==> src/rtl/count_arb_pkg.sv <==
// Shared types and default sizing for the count arbiter.
package count_arb_pkg;

    typedef enum logic [1:0] {
        StIdle,
        StRun,
        StDone
    } state_e;

    localparam int unsigned NREQ_DEFAULT = 4;
    localparam int unsigned CW_DEFAULT   = 3;

endpackage

==> src/rtl/count_arbiter_run_counter.sv <==
// Shared run counter: synchronous clear/enable up-counter with an all-ones flag.
module run_counter #(
    parameter int unsigned CW = 3
) (
    input  logic          clk,
    input  logic          reset,
    input  logic          clr,
    input  logic          en,
    output logic [CW-1:0] Q,
    output logic          y
);

    always_ff @(posedge clk) begin
        if (reset || clr) begin
            Q <= '0;
        end else if (en) begin
            Q <= Q + CW'(1);
        end
    end

    assign y = &Q;

endmodule

==> src/rtl/count_arbiter.sv <==
// Round-robin arbiter that lends one shared counter to a requester for a bounded run.
module count_arbiter
    import count_arb_pkg::*;
#(
    parameter int unsigned NREQ = NREQ_DEFAULT,
    parameter int unsigned CW   = CW_DEFAULT
) (
    input  logic               clk,
    input  logic               reset,
    input  logic [NREQ-1:0]    req,
    input  logic [NREQ*CW-1:0] len,
    output logic [NREQ-1:0]    grant,
    output logic [CW-1:0]      Q,
    output logic               y,
    output logic               busy,
    output logic               done,
    output logic               abort
);

    localparam int unsigned PW = (NREQ > 1) ? $clog2(NREQ) : 1;

    state_e            state_q;
    logic [PW-1:0]     last_ptr_q;
    logic [CW-1:0]     limit_q;
    logic [NREQ-1:0]   grant_q;
    logic              busy_q;
    logic              done_q;
    logic              abort_q;

    logic [PW:0]       sel;
    logic [PW-1:0]     pick;
    logic              pick_valid;
    logic [NREQ-1:0]   pick_onehot;
    logic              owner_req;
    logic              cnt_clr;
    logic              cnt_en;

    // Returns {valid, index} of the first requester after last, wrapping.
    function automatic logic [PW:0] rr_select(input logic [NREQ-1:0] r,
                                               input logic [PW-1:0]   last);
        logic [PW:0]   res;
        logic [PW-1:0] cand;
        int            idx;
        res = '0;
        for (int k = 1; k <= int'(NREQ); k++) begin
            idx  = (int'(last) + k) % int'(NREQ);
            cand = idx[PW-1:0];
            if (!res[PW] && r[cand]) begin
                res = {1'b1, cand};
            end
        end
        return res;
    endfunction

    always_comb begin
        sel         = rr_select(req, last_ptr_q);
        pick        = sel[PW-1:0];
        pick_valid  = sel[PW];
        pick_onehot = '0;
        pick_onehot[pick] = 1'b1;
        // last_ptr_q names the current owner for the whole run.
        owner_req   = req[last_ptr_q];
        cnt_clr     = (state_q != StRun);
        cnt_en      = (state_q == StRun) && owner_req && (Q != limit_q);
    end

    always_ff @(posedge clk) begin
        if (reset) begin
            state_q    <= StIdle;
            last_ptr_q <= PW'(NREQ - 1);
            limit_q    <= '0;
            grant_q    <= '0;
            busy_q     <= 1'b0;
            done_q     <= 1'b0;
            abort_q    <= 1'b0;
        end else begin
            unique case (state_q)
                StIdle: begin
                    if (pick_valid) begin
                        state_q    <= StRun;
                        grant_q    <= pick_onehot;
                        limit_q    <= len[pick*CW +: CW];
                        last_ptr_q <= pick;
                        busy_q     <= 1'b1;
                    end
                end
                StRun: begin
                    if (!owner_req) begin
                        state_q <= StDone;
                        grant_q <= '0;
                        done_q  <= 1'b1;
                        abort_q <= 1'b1;
                    end else if (Q == limit_q) begin
                        state_q <= StDone;
                        grant_q <= '0;
                        done_q  <= 1'b1;
                    end
                end
                StDone: begin
                    state_q <= StIdle;
                    busy_q  <= 1'b0;
                    done_q  <= 1'b0;
                    abort_q <= 1'b0;
                end
                default: begin
                    state_q <= StIdle;
                end
            endcase
        end
    end

    run_counter #(
        .CW (CW)
    ) u_run_counter (
        .clk   (clk),
        .reset (reset),
        .clr   (cnt_clr),
        .en    (cnt_en),
        .Q     (Q),
        .y     (y)
    );

    assign grant = grant_q;
    assign busy  = busy_q;
    assign done  = done_q;
    assign abort = abort_q;

endmodule

==> config.mk <==
export PLATFORM = ihp-sg13g2
export DESIGN_NAME = count_arbiter
export DESIGN_NICKNAME = d
export VERILOG_FILES = /design/src/rtl/count_arb_pkg.sv /design/src/rtl/count_arbiter_run_counter.sv /design/src/rtl/count_arbiter.sv
export SDC_FILE = /design/constraint.sdc
export NUM_CORES = 1
export LEC_CHECK = 0
export BUFFER_PORTS_ARGS = -buffer_cell sg13g2_buf_2
export CORE_AREA = 20 20 83 86
export CTS_BUF_LIST = sg13g2_buf_16
export CTS_CLUSTER_DIAMETER = 120
export DETAILED_ROUTE_END_ITERATION = 10
export DIE_AREA = 0 0 103 106
export GPL_ROUTABILITY_DRIVEN = 0
export PLACE_DENSITY = 0.82
export SLEW_MARGIN = 5
export SYNTH_ARGS = -nofsm -noshare
export SYNTH_HDL_FRONTEND = slang
export SYNTH_SLANG_ARGS = --single-unit
==> constraint.sdc <==
create_clock -name clk -period 1.3 [get_ports clk]
set_input_delay 0.065 -clock clk [delete_from_list [all_inputs] [get_ports clk]]
set_output_delay 0.065 -clock clk [all_outputs]
set_load 0.02 [all_outputs]
==> ihp-sg13g2_excerpts/config.mk <==
# Excerpt of ihp-sg13g2/config.mk
# A value set with ?= is a default, which the design's own settings replace.
export DONT_USE_CELLS += \
sg13g2_lgcp_1 \
sg13g2_sighold \
sg13g2_slgcp_1 \
sg13g2_dfrbp_2
export MIN_ROUTING_LAYER    ?= Metal2
export MAX_ROUTING_LAYER    ?= Metal5
==> ihp-sg13g2_excerpts/tech.lef <==
# Excerpt of ihp-sg13g2/lef/sg13g2_tech.lef
LAYER Metal1
  TYPE ROUTING ;
  DIRECTION HORIZONTAL ;
  PITCH 0.42 ;
  WIDTH 0.16 ;
END Metal1
LAYER Metal2
  TYPE ROUTING ;
  DIRECTION VERTICAL ;
  PITCH 0.48 ;
  WIDTH 0.20 ;
END Metal2
LAYER Metal3
  TYPE ROUTING ;
  DIRECTION HORIZONTAL ;
  PITCH 0.42 ;
  WIDTH 0.20 ;
END Metal3
LAYER Metal4
  TYPE ROUTING ;
  DIRECTION VERTICAL ;
  PITCH 0.48 ;
  WIDTH 0.20 ;
END Metal4
LAYER Metal5
  TYPE ROUTING ;
  DIRECTION HORIZONTAL ;
  PITCH 0.42 ;
  WIDTH 0.20 ;
END Metal5
# Excerpt of ihp-sg13g2/lef/sg13g2_stdcell.lef
SITE CoreSite
  CLASS CORE ;
  SIZE 0.48 BY 3.78 ;
END CoreSite
==> ihp-sg13g2_excerpts/setRC.tcl <==
# Excerpt of ihp-sg13g2/setRC.tcl
# kohm/um and pF/um, for estimates until the routed wires are extracted.
set_layer_rc -layer Metal2 -resistance 2.53519E-03 -capacitance 1.69121E-04
set_layer_rc -layer Metal3 -resistance 1.54329E-03 -capacitance 1.82832E-04
set_layer_rc -layer Metal4 -resistance 6.31424E-04 -capacitance 1.66454E-04
set_layer_rc -layer Metal5 -resistance 6.84051E-04 -capacitance 8.57431E-05
set_wire_rc -signal -resistance 2.07259E-03 -capacitance 1.73072E-04
set_wire_rc -clock -resistance 2.48603E-03 -capacitance 1.44812E-04
==> ihp-sg13g2_excerpts/cells.lib <==
/* Excerpt of the cell library that the flow read, with its values unchanged. It holds, for a
   selection of cell families, the type with the most total area after synthesis of run 1. It also
   covers part of the worst setup path after layout of run 1. Delay tables are given for some arcs
   of that path. Where several tables fit an arc's edges, the slowest sets its delay; tables that
   set no delay on this path are left out. Other cells, attributes and tables are omitted. */
/* ihp-sg13g2/lib/sg13g2_stdcell_typ_1p20V_25C.lib */
library (sg13g2_stdcell_typ_1p20V_25C) {
  delay_model : table_lookup;
  capacitive_load_unit (1,pf);
  leakage_power_unit : "1pW";
  time_unit : "1ns";
  voltage_unit : "1V";
  input_threshold_pct_fall : 50;
  input_threshold_pct_rise : 50;
  nom_temperature : 25;
  nom_voltage : 1.2;
  output_threshold_pct_fall : 50;
  output_threshold_pct_rise : 50;
  slew_lower_threshold_pct_fall : 20;
  slew_lower_threshold_pct_rise : 20;
  slew_upper_threshold_pct_fall : 80;
  slew_upper_threshold_pct_rise : 80;
  operating_conditions (sg13g2_stdcell_typ_1p20V_25C) {
    process : 1;
    temperature : 25;
    voltage : 1.2;
  }
  lu_table_template (TIMING_DELAY_7x7ds1) {
    variable_1 : input_net_transition;
    variable_2 : total_output_net_capacitance;
  }
  cell (sg13g2_a21oi_1) {
    area : 9.072;
    pin (Y) {
      direction : "output";
      function : "!((A1*A2)+B1)";
      timing () {
        related_pin : "A2";
        timing_sense : negative_unate;
        timing_type : combinational;
        cell_rise (TIMING_DELAY_7x7ds1) {
          index_1 ("0.0186, 0.0966, 0.174, 0.3294, 0.6408, 1.263, 2.5074");
          index_2 ("0.001, 0.0234, 0.039, 0.0648, 0.108, 0.18, 0.3");
          values ( \
            "0.0549455, 0.186451, 0.276798, 0.42621, 0.675843, 1.09195, 1.7847", \
            "0.0831245, 0.219637, 0.310125, 0.459486, 0.709508, 1.12567, 1.81979", \
            "0.100136, 0.247476, 0.338835, 0.488364, 0.738427, 1.15533, 1.84734", \
            "0.12236, 0.296557, 0.393826, 0.546295, 0.796906, 1.21322, 1.90683", \
            "0.149599, 0.375366, 0.487611, 0.654506, 0.914106, 1.33362, 2.02739", \
            "0.180584, 0.486707, 0.627909, 0.826543, 1.11728, 1.56075, 2.26428", \
            "0.221985, 0.635455, 0.826465, 1.08257, 1.43728, 1.94731, 2.70578" \
          );
        }
      }
    }
    pin (A1) {
      direction : "input";
      capacitance : 0.00301392;
    }
    pin (A2) {
      direction : "input";
      capacitance : 0.00304949;
    }
    pin (B1) {
      direction : "input";
      capacitance : 0.00287829;
    }
  }
  cell (sg13g2_dfrbpq_1) {
    area : 48.9888;
    cell_leakage_power : 510.516;
    pin (Q) {
      direction : "output";
      function : "IQ";
    }
    pin (CLK) {
      direction : "input";
      capacitance : 0.00276968;
    }
    pin (D) {
      direction : "input";
      capacitance : 0.00141962;
    }
    pin (RESET_B) {
      direction : "input";
      capacitance : 0.00508666;
    }
    ff (IQ,IQN) {
      clear : "RESET_B'";
      clocked_on : "CLK";
      next_state : "D";
    }
  }
  cell (sg13g2_mux4_1) {
    area : 38.1024;
    cell_leakage_power : 464.975;
    pin (X) {
      direction : "output";
      function : "(A0*(!S0*!S1))+(A1*(S0*!S1))+(A2*(!S0*S1))+(A3*(S0*S1))";
      timing () {
        related_pin : "S0";
        timing_sense : negative_unate;
        timing_type : combinational;
        when : "(A2 * !A3 * S1)";
        cell_fall (TIMING_DELAY_7x7ds1) {
          index_1 ("0.0186, 0.0966, 0.174, 0.3294, 0.6408, 1.263, 2.5074");
          index_2 ("0.001, 0.0234, 0.039, 0.0648, 0.108, 0.18, 0.3");
          values ( \
            "0.194835, 0.275779, 0.316005, 0.376246, 0.473544, 0.633285, 0.898353", \
            "0.234428, 0.315231, 0.355565, 0.416041, 0.513167, 0.672991, 0.938279", \
            "0.259685, 0.3404, 0.380296, 0.440952, 0.538142, 0.697789, 0.963171", \
            "0.296848, 0.377372, 0.417106, 0.477745, 0.574825, 0.734406, 0.999884", \
            "0.352369, 0.433161, 0.472763, 0.533236, 0.630368, 0.789764, 1.05485", \
            "0.432988, 0.514317, 0.554269, 0.61458, 0.711835, 0.871289, 1.13639", \
            "0.545097, 0.628162, 0.66899, 0.729649, 0.827378, 0.987331, 1.25271" \
          );
        }
      }
    }
    pin (A0) {
      direction : "input";
      capacitance : 0.0027824;
    }
    pin (A1) {
      direction : "input";
      capacitance : 0.00275974;
    }
    pin (A2) {
      direction : "input";
      capacitance : 0.00278105;
    }
    pin (A3) {
      direction : "input";
      capacitance : 0.00284281;
    }
    pin (S0) {
      direction : "input";
      capacitance : 0.00824878;
    }
    pin (S1) {
      direction : "input";
      capacitance : 0.00501805;
    }
  }
  cell (sg13g2_nand2_1) {
    area : 7.2576;
    cell_leakage_power : 81.2456;
    pin (Y) {
      direction : "output";
      function : "!(A*B)";
    }
    pin (A) {
      direction : "input";
      capacitance : 0.00288593;
    }
    pin (B) {
      direction : "input";
      capacitance : 0.00297812;
    }
  }
}
== After elaboration in Yosys (flattened, before gate mapping) ==
Index checks and enable logic that the tools add are counted.
Operators by class
  reductions and logical operators: 21
  multipliers: 1
  eq/ne operators: 8
  muxes and demuxes: 31
  order comparisons: 7
  shift operators: 1
  add/sub/neg operators: 5
Operator list (count)
  $lt 2x3->1 const B: 6
  $mux 3: 4
  $mux 4: 3
  $shiftx 12x5->3: 1
  $bmux 1 s2: 5
  $mux 1: 10
  $reduce_and 2->1: 5
  $pmux 4 s2: 1
  $logic_and 1x1->1: 6
  $mux 2: 3
  $pmux 1 s2: 3
  $reduce_and 3->1: 2
  $reduce_bool 2->1: 3
  $add 2x1->2 const B: 2
  $add 2x2->2 const B: 2
  $mul 2x2->4 const B: 1
  $ne 2x2->1 const B: 2
  $pmux 2 s2: 1
  $add 3x1->3 const B: 1
  $eq 3x3->1: 1
  $logic_not 1->1: 3
  $ne 3x2->1 const B: 1
  $ne 3x3->1: 1
  $demux 1 s2: 1
  6 further kinds: 6
Word-level totals
  register bits after elaboration: 17
  output and inout port bits: 11
  input bits: 18
  logic and storage cells: 82

== Depth between registers and ports, before layout ==
Gate-level depths: netlist of run 1.
  depth after elaboration: 19
  depth in mapped cells: 7
  mapped depth without buffers: 6

== Modules after synthesis ==
Synthesis of run 1 repeated with hierarchy kept, for this count alone.
Second synthesis, totals
  cells, all modules: 132
  area, all modules: 2023.1 sq um
Modules (own cells, without submodules)
  count_arbiter: cells each 119, instances 1, seq. area each 685.8 sq um, area an instance 1761.8 sq um
  run_counter: cells each 13, instances 1, seq. area each 147.0 sq um, area an instance 261.3 sq um

== Worst setup path after synthesis of run 1 ==
OpenSTA, ideal clock, no wires.
  path type: flip-flop to flip-flop
  start: register last_ptr_q[0]
  end: register u_run_counter.Q[1]
  buffers on the path: 1
  slack: 236 ps
  library setup time: 126 ps
  required time: 1174 ps
  arrival: 938 ps
  clock period less this slack: 1064 ps
  cell stages (with the launch flop): 6
  cell sequence: dfrbpq_1 -> mux4_1 -> or4_1 -> buf_4 -> or3_1 -> a21oi_1
On the way
  word-level cells in the longest chain between the ends: 4
Ends and longest elaborated chain
  start: declaration: RTL line count_arbiter.sv:23  | logic [PW-1:0] last_ptr_q;
  start signal: assignment: RTL line count_arbiter.sv:70  | last_ptr_q <= PW'(NREQ - 1);
  start signal: assignment: RTL line count_arbiter.sv:83  | last_ptr_q <= pick;
  $bmux 1 s2: RTL line count_arbiter.sv:62  | owner_req = req[last_ptr_q];
  $mux 1 (not written as such): RTL line count_arbiter.sv:62
  $logic_and 1x1->1 (2 in series): RTL line count_arbiter.sv:64  | cnt_en = (state_q == StRun) && owner_req && (Q != limit_q);
  end signal: assignment: RTL line count_arbiter_run_counter.sv:17  | Q <= Q + CW'(1);
  end: declaration: RTL line count_arbiter_run_counter.sv:9  | output logic [CW-1:0] Q,
No other way between the ends. The select of a mux whose other input is x is not followed.
A chain may end at the register's enable or synchronous reset.

== Final worst setup path of run 1 ==
Ends and elaborated chain as after synthesis.

== Use of the excerpt's cells after synthesis of run 1 ==
Cells by type
  dfrbpq_1: count 17, area of all instances 832.8 sq um
  mux4_1: count 4, area of all instances 152.4 sq um
  nand2_1: count 14, area of all instances 101.6 sq um
  a21oi_1: count 7, area of all instances 63.5 sq um
  other types (25): count 66, area of all instances 676.7 sq um
  total: count 108, area of all instances 1827.0 sq um

== Worst setup path after layout of run 1, arc by arc ==
Loads are pin plus wire capacitance. Wire resistance can move a delay away from a plain table lookup.
Launch
  path type: flip-flop to flip-flop
  launch clock arrival: 0.1319 ns
Arc by arc
  dfrbpq_1: arc CLK->Q, transitions rise->rise, input wire delay 0.0000 ns, input transition 0.0201 ns, load capacitance 0.0309 pF, cell delay 0.2427 ns
  mux4_1: arc S0->X, transitions rise->fall, input wire delay 0.0008 ns, input transition 0.1309 ns, load capacitance 0.0131 pF, cell delay 0.2890 ns
  or4_1: arc C->X, transitions fall->fall, input wire delay 0.0002 ns, input transition 0.0693 ns, load capacitance 0.0364 pF, cell delay 0.3045 ns
  or3_1: arc C->X, transitions fall->fall, input wire delay 0.0005 ns, input transition 0.1422 ns, load capacitance 0.0046 pF, cell delay 0.1671 ns
  a21oi_1: arc A2->Y, transitions fall->rise, input wire delay 0.0000 ns, input transition 0.0398 ns, load capacitance 0.0026 pF, cell delay 0.0720 ns
End of the path
  arrival: 1.2086 ns
  required time: 1.3049 ns
  slack: 0.0963 ns

==> flow_metrics.py, run 1 <==
metrics = {
    "run_status": {
        "status": "finished, final reports clean",
    },
    "sta": {
        "timing.fmax_mhz": 830.8,
        "slew_headroom": 0.8471,
        "rsz0062_at_grt": "no",
        "drv_fanout": 0,
        "period_needed_ns": 1.204,
        "skew_ns": 0.0002811,
        "timing.setup.tns_ns": 0,
        "hold_violations": 0,
        "setup_viol": 0,
        "drv_slew": 0,
        "worst_slew_pin_slew_ns": 0.3834,
        "finalCritPeriodShare": 0.9259,
    },
    "min_path": {
        "worstHoldPathCells": 2,
        "min_to": "done$_SDFFE_PP0P_",
        "min_path_type": "in -> reg",
        "hp-start": "reset",
    },
    "worst_setup_path": {
        "reg2reg_from": "last_ptr_q[0]$_SDFFE_PP1P_",
        "worstSetupPathType": "reg -> reg",
        "r2r_cells": 4,
        "crit_fanout": 8,
        "cp.arrival_ns": 1.21,
        "rr_endpoint": "u_run_counter.Q[1]$_SDFFE_PP0P_",
        "crit_path_start_kind": "flop",
        "endpoint_kind": "flop",
        "rrSetupSlack_ns": 0.1,
        "required_ns": 1.30,
    },
    "power": {
        "switching_share": 0.1969,
        "p_per_area_nw_per_um2": 773.3,
        "leakage_nw": 105.2,
        "vdd_drop_max_mv": 5.534,
        "internal_power_w": 0.001488,
        "power_frac_comb": 0.153,
        "seq_power_share": 0.442,
        "switchingPower_w": 0.0003650,
        "power.share.clock": 0.405,
    },
    "synth": {
        "ys_types": 29,
        "synth.top_cells.by_count": "dfrbpq_1, nand2_1, inv_1",
        "yosysTopAreaCell": "dfrbpq_1",
        "netlist_top_cells_area": "dfrbpq_1, mux4_1, nand2_1",
        "ys_ff_latch": 17,
        "yosys_warnings": 1,
        "syn-cell-area_um2": 1827,
        "yosys.area.top_type_share": 0.4558,
        "synthCells": 108,
        "ys_seq_area_frac": 0.4558,
        "synth_flop_cell": "dfrbpq_1",
        "yosysMostFrequentCell": "dfrbpq_1",
        "synth.avg_cell_area_um2": 16.92,
    },
    "die": {
        "die_w_um": 103,
        "initial_core_util": 0.4841,
        "ios": 29,
        "tapCellCount": 0,
        "die_area_um2": 10920,
        "core_area_um2": 3774,
        "row_count": 16,
        "die_y_um": 106,
    },
    "cts": {
        "clock_latency_ns": 0.13,
        "cts_buffer_depth": 2,
        "cts_hold_buffers": 0,
        "cts.htree.levels": 2,
        "post-cts-setup-buffer-count": 0,
        "root_buffer": "buf_16",
        "cts_resized": 0,
        "cts_buffers": 5,
        "cts_tree": "built",
        "clkSinkCount": 17,
        "path_clk_slew_ns": 0.02,
    },
    "drt": {
        "drtAntennaViolNets": 0,
        "routed_wl_mm": 3.524,
        "avgRoutedWirePerCell_um": 22.45,
        "first_pass_iters": 4,
        "vias_per_cell": 5.439,
        "drc": 0,
        "drt-initial-drc-count": 98,
        "num_vias": 854,
    },
    "layout": {
        "nets": 174,
        "syn2layout_area_growth_pct": 31.18,
        "regArea_um2": 832.8,
        "antenna_cells": 0,
        "drive_above_1_share": 0.2548,
        "fillers": 179,
        "multiInputGateArea_um2": 858.2,
        "fin_area_um2": 2397,
    },
    "grt": {
        "grt_first_pass_wirelength_mm": 5.508,
        "antenna_found_initial": 0,
        "grt_pass1_vias": 881,
        "grtUsageTotal": 0.04807,
        "grt_max_degree": 9,
        "gr-total-overflow": 0,
    },
    "flow_run": {
        "maxCapViolations": 0,
    },
    "placed_design": {
        "portBuffers": 28,
        "dpl-instance-area_um2": 2154,
    },
}
-- area by class of cell --
cell class | instances | area share
Clock buffer | 5 | 0.09463
Clock inverter | 3 | 0.006813
Inverter | 12 | 0.02877
Multi-Input combinational cell | 73 | 0.3581
Sequential cell | 17 | 0.3475
Tie cell | 17 | 0.05148
Timing Repair Buffer | 30 | 0.1128
-- critical path, cell delays in order (launching register included) --
cell	delay, ns
dfrbpq_1	0.24
mux4_1	0.29
or4_1	0.30
or3_1	0.17
a21oi_1	0.07
-- placed cells by master, fill, tap and decap left out, types with 5 or more instances in the layout --
| master | Yosys | final |
|---|---|---|
| tiehi | 1 | 17 |
| inv_1 | 10 | 13 |
| buf_2 | 1 | 29 |
| nand2_1 | 14 | 14 |
| nor2_1 | 6 | 6 |
| o21ai_1 | 8 | 8 |
| dfrbpq_1 | 17 | 17 |
| a21oi_1 | 7 | 7 |
| buf_16 | 0 | 5 |
-- per-layer routing --
layer	wire [um]	track usage
Metal5	31	0
Metal2	1949	0.1251
Metal4	30	0
Metal3	1512	0.07472
-- power groups by stage --
stage                     sequential (W)  clock (W)  combinational, W
after floorplan                 0.000831          0          0.000204
after detailed placement        0.000823          0          0.000280
after CTS                       0.000819   0.000761          0.000282
final                           0.000819   0.000751          0.000284
after global placement          0.000820          0          0.000271
after global routing            0.000824   0.000782          0.000308
-- sequential cells by signal, summed over array words and instances, names as in the netlist --
signal	cells
last_ptr_q	2
done	1
u_run_counter.Q	3
grant	4
limit_q	3
busy	1
state_q	2
abort	1
-- per-stage QoR --
step	util	hold slack, ns	setup WS, ns	std cells	power (W)
5_1_grt	0.6351	0.1093	0.02167	157	0.001913
3_5_place_dp	0.5707	0.2385	0.1175	149	0.001103
4_1_cts	0.6351	0.1009	0.09816	157	0.001862
6_report	0.6351	0.1071	0.09630	157	0.001854
3_3_place_gp	0.5707	0.2408	0.1308	149	0.001091
2_1_floorplan	-	0.2635	0.2360	124	0.001034
-- kinds of logic (layout without fill, tap and decap cells) --
group / after synthesis / in the layout / synth area share
AND/OR/NAND/NOR: 40 / 40 / 0.2086
AO/OA/AOI/OAI: 24 / 24 / 0.1360
flip-flops: 17 / 17 / 0.4558
buffers and inverters: 17 / 50 / 0.07051
multiplexers: 5 / 5 / 0.09335
XOR/XNOR: 4 / 4 / 0.03178
other: 1 / 17 / 0.003972
-- worst max-delay path by stage --
stage | from | to | cells past startpoint
global placement | last_ptr_q[0]$_SDFFE_PP1P_ | u_run_counter.Q[1]$_SDFFE_PP0P_ | 4
CTS | last_ptr_q[0]$_SDFFE_PP1P_ | u_run_counter.Q[1]$_SDFFE_PP0P_ | 4
floorplan | last_ptr_q[0]$_SDFFE_PP1P_ | u_run_counter.Q[1]$_SDFFE_PP0P_ | 5
finish | last_ptr_q[0]$_SDFFE_PP1P_ | u_run_counter.Q[1]$_SDFFE_PP0P_ | 4
detailed placement | last_ptr_q[0]$_SDFFE_PP1P_ | u_run_counter.Q[1]$_SDFFE_PP0P_ | 4
global route | last_ptr_q[1]$_SDFFE_PP1P_ | grant[3]$_SDFFE_PP0P_ | 7
Note: power is estimated with default switching activity, not from simulation.
==> run 2, diff against run 1 <==
--- a/config.mk
+++ b/config.mk
@@ -5,7 +5,7 @@
 export SDC_FILE = /design/constraint.sdc
 export NUM_CORES = 1
 export LEC_CHECK = 0
-export BUFFER_PORTS_ARGS = -buffer_cell sg13g2_buf_2
+export BUFFER_PORTS_ARGS = -buffer_cell sg13g2_buf_1
 export CORE_AREA = 20 20 83 86
 export CTS_BUF_LIST = sg13g2_buf_16
 export CTS_CLUSTER_DIAMETER = 120
==> flow_metrics.py, run 2 (synthesized netlist as in run 1, its figures left out) <==
metrics = {
    "sta": {
        "hold_violations": 0,
        "drv_fanout": 0,
        "skew_ns": 0.003431,
        "worst_slew_pin_slew_ns": 0.3938,
        "drv_slew": 0,
        "finalCritPeriodShare": 0.9565,
        "rsz0062_at_grt": "no",
        "slew_headroom": 0.8429,
        "timing.setup.tns_ns": 0,
        "timing.fmax_mhz": 804.2,
        "period_needed_ns": 1.243,
        "setup_viol": 0,
        "fin_hold_ws_ns": 0.1562,
    },
    "worst_setup_path": {
        "crit_fanout": 8,
        "reg2reg_from": "last_ptr_q[0]$_SDFFE_PP1P_",
        "rrSetupSlack_ns": 0.06,
        "r2r_cells": 4,
        "endpoint_kind": "flop",
        "worst_path_max_delay_cell": "mux4_1",
        "cp.arrival_ns": 1.24,
        "cpPeakStageDelay_ns": 0.31,
        "crit_path_start_kind": "flop",
        "path_cells": "mux4_1, or4_1, or3_1, a21oi_1",
        "worstSetupPathType": "reg -> reg",
        "rr_endpoint": "u_run_counter.Q[2]$_SDFFE_PP0P_",
        "required_ns": 1.30,
    },
    "die": {
        "tapCellCount": 0,
        "core_area_um2": 3774,
        "row_count": 16,
        "die_area_um2": 10920,
        "die_y_um": 106,
        "ios": 29,
        "initial_core_util": 0.4841,
        "die_w_um": 103,
    },
    "drt": {
        "vias_per_cell": 5.459,
        "wl_metal3_mm": 1.598,
        "num_vias": 868,
        "drtAntennaViolNets": 0,
        "wl_metal4_um": 90,
        "metal2Wirelength_mm": 2.065,
        "routed_wl_mm": 3.753,
        "drc": 0,
        "avgRoutedWirePerCell_um": 23.60,
        "first_pass_iters": 4,
        "drt-initial-drc-count": 69,
    },
    "power": {
        "internal_power_w": 0.001480,
        "p_per_area_nw_per_um2": 787.6,
        "power.share.clock": 0.409,
        "switching_share": 0.2053,
        "total_power_w": 0.001862,
        "leakage_nw": 104.1,
        "power_frac_comb": 0.150,
        "vdd_drop_max_mv": 5.325,
        "switchingPower_w": 0.0003823,
        "seq_power_share": 0.441,
    },
    "grt": {
        "grt_pass1_vias": 889,
        "grt_first_pass_wirelength_mm": 5.940,
        "antenna_found_initial": 0,
        "gr-total-overflow": 0,
        "grt_max_degree": 9,
        "grtUsageTotal": 0.05260,
    },
    "run_status": {
        "status": "finished, final reports clean",
    },
    "cts": {
        "cts_tree": "built",
        "post-cts-setup-buffer-count": 0,
        "cts_buffer_depth": 2,
        "root_buffer": "buf_16",
        "clkSinkCount": 17,
        "clock_latency_ns": 0.13,
        "cts.htree.levels": 2,
        "path_clk_slew_ns": 0.02,
        "cts_resized": 0,
        "cts_hold_buffers": 0,
        "cts_buffers": 5,
    },
    "layout": {
        "nets": 176,
        "syn2layout_area_growth_pct": 29.39,
        "final_util": 0.6264,
        "antenna_cells": 0,
        "mostFrequentLayoutCell": "buf_1",
        "drive_above_1_share": 0.07547,
        "mostFrequentLayoutCells": "buf_1, dfrbpq_1, tiehi",
        "largest_register_ffs": 4,
        "fin_area_um2": 2364,
    },
    "min_path": {
        "min_to": "limit_q[1]$_SDFFE_PP0P_",
        "hp-start": "reset",
        "worstHoldPathCells": 2,
        "min_path_type": "in -> reg",
    },
    "placed_design": {
        "dpl-instance-area_um2": 2116,
        "portBuffers": 28,
        "dp_hpwl_mm": 2.920,
    },
    "flow_run": {
        "maxCapViolations": 0,
    },
}
==> run 2: how the worst max path moves through the flow <==
stage                                            endpoint  cells after the start  slack, ns                        from
after global routing      u_run_counter.Q[2]$_SDFFE_PP0P_                      4      0.004  last_ptr_q[0]$_SDFFE_PP1P_
after detailed placement  u_run_counter.Q[2]$_SDFFE_PP0P_                      4       0.07  last_ptr_q[0]$_SDFFE_PP1P_
after CTS                 u_run_counter.Q[2]$_SDFFE_PP0P_                      4       0.06  last_ptr_q[0]$_SDFFE_PP1P_
final                     u_run_counter.Q[2]$_SDFFE_PP0P_                      4       0.06  last_ptr_q[0]$_SDFFE_PP1P_
after floorplan           u_run_counter.Q[1]$_SDFFE_PP0P_                      5       0.24  last_ptr_q[0]$_SDFFE_PP1P_
after global placement    u_run_counter.Q[2]$_SDFFE_PP0P_                      4       0.12  last_ptr_q[0]$_SDFFE_PP1P_
==> run 2: routing by layer <==
metal	part of all wire	global-route usage	up-vias
Metal1	-	-	473
Metal2	0.55	0.1439	365
Metal3	0.43	0.07670	30
Metal4	0.024	0	0
Metal5	0	0	-
==> run 2: stage by stage <==
step	instances	setup WS, ns
final	159	0.05659
after global routing	159	0.004247
after CTS	159	0.05571
after detailed placement	151	0.07178
after global placement	151	0.1216
after floorplan	124	0.2360
==> run 2: cell type report <==
type                       count  area (um^2)
sequential                    17        832.8
multi-input combinational     73        863.7
clock buffer                   5        226.8
inverter                      12        68.95
timing repair buffer          32        232.2
fill                         190         1410
tie                           17        123.4
clock inverter                 3        16.33
==> run 2: power by group through the flow <==
stage	Clock, W	Sequential, W	Combinational, W
after detailed placement	0	0.000822	0.000274
after floorplan	0	0.000831	0.000204
final	0.000762	0.000821	0.000280
after global placement	0	0.000819	0.000264
after CTS	0.000771	0.000820	0.000276
after global routing	0.000798	0.000824	0.000307
==> run 2: critical path, delay by kind of cell (launching register included) <==
family / cells / cell delay, ns
simple gates: 2 / 0.48
mux: 1 / 0.31
flops: 1 / 0.24
compound gates: 1 / 0.08
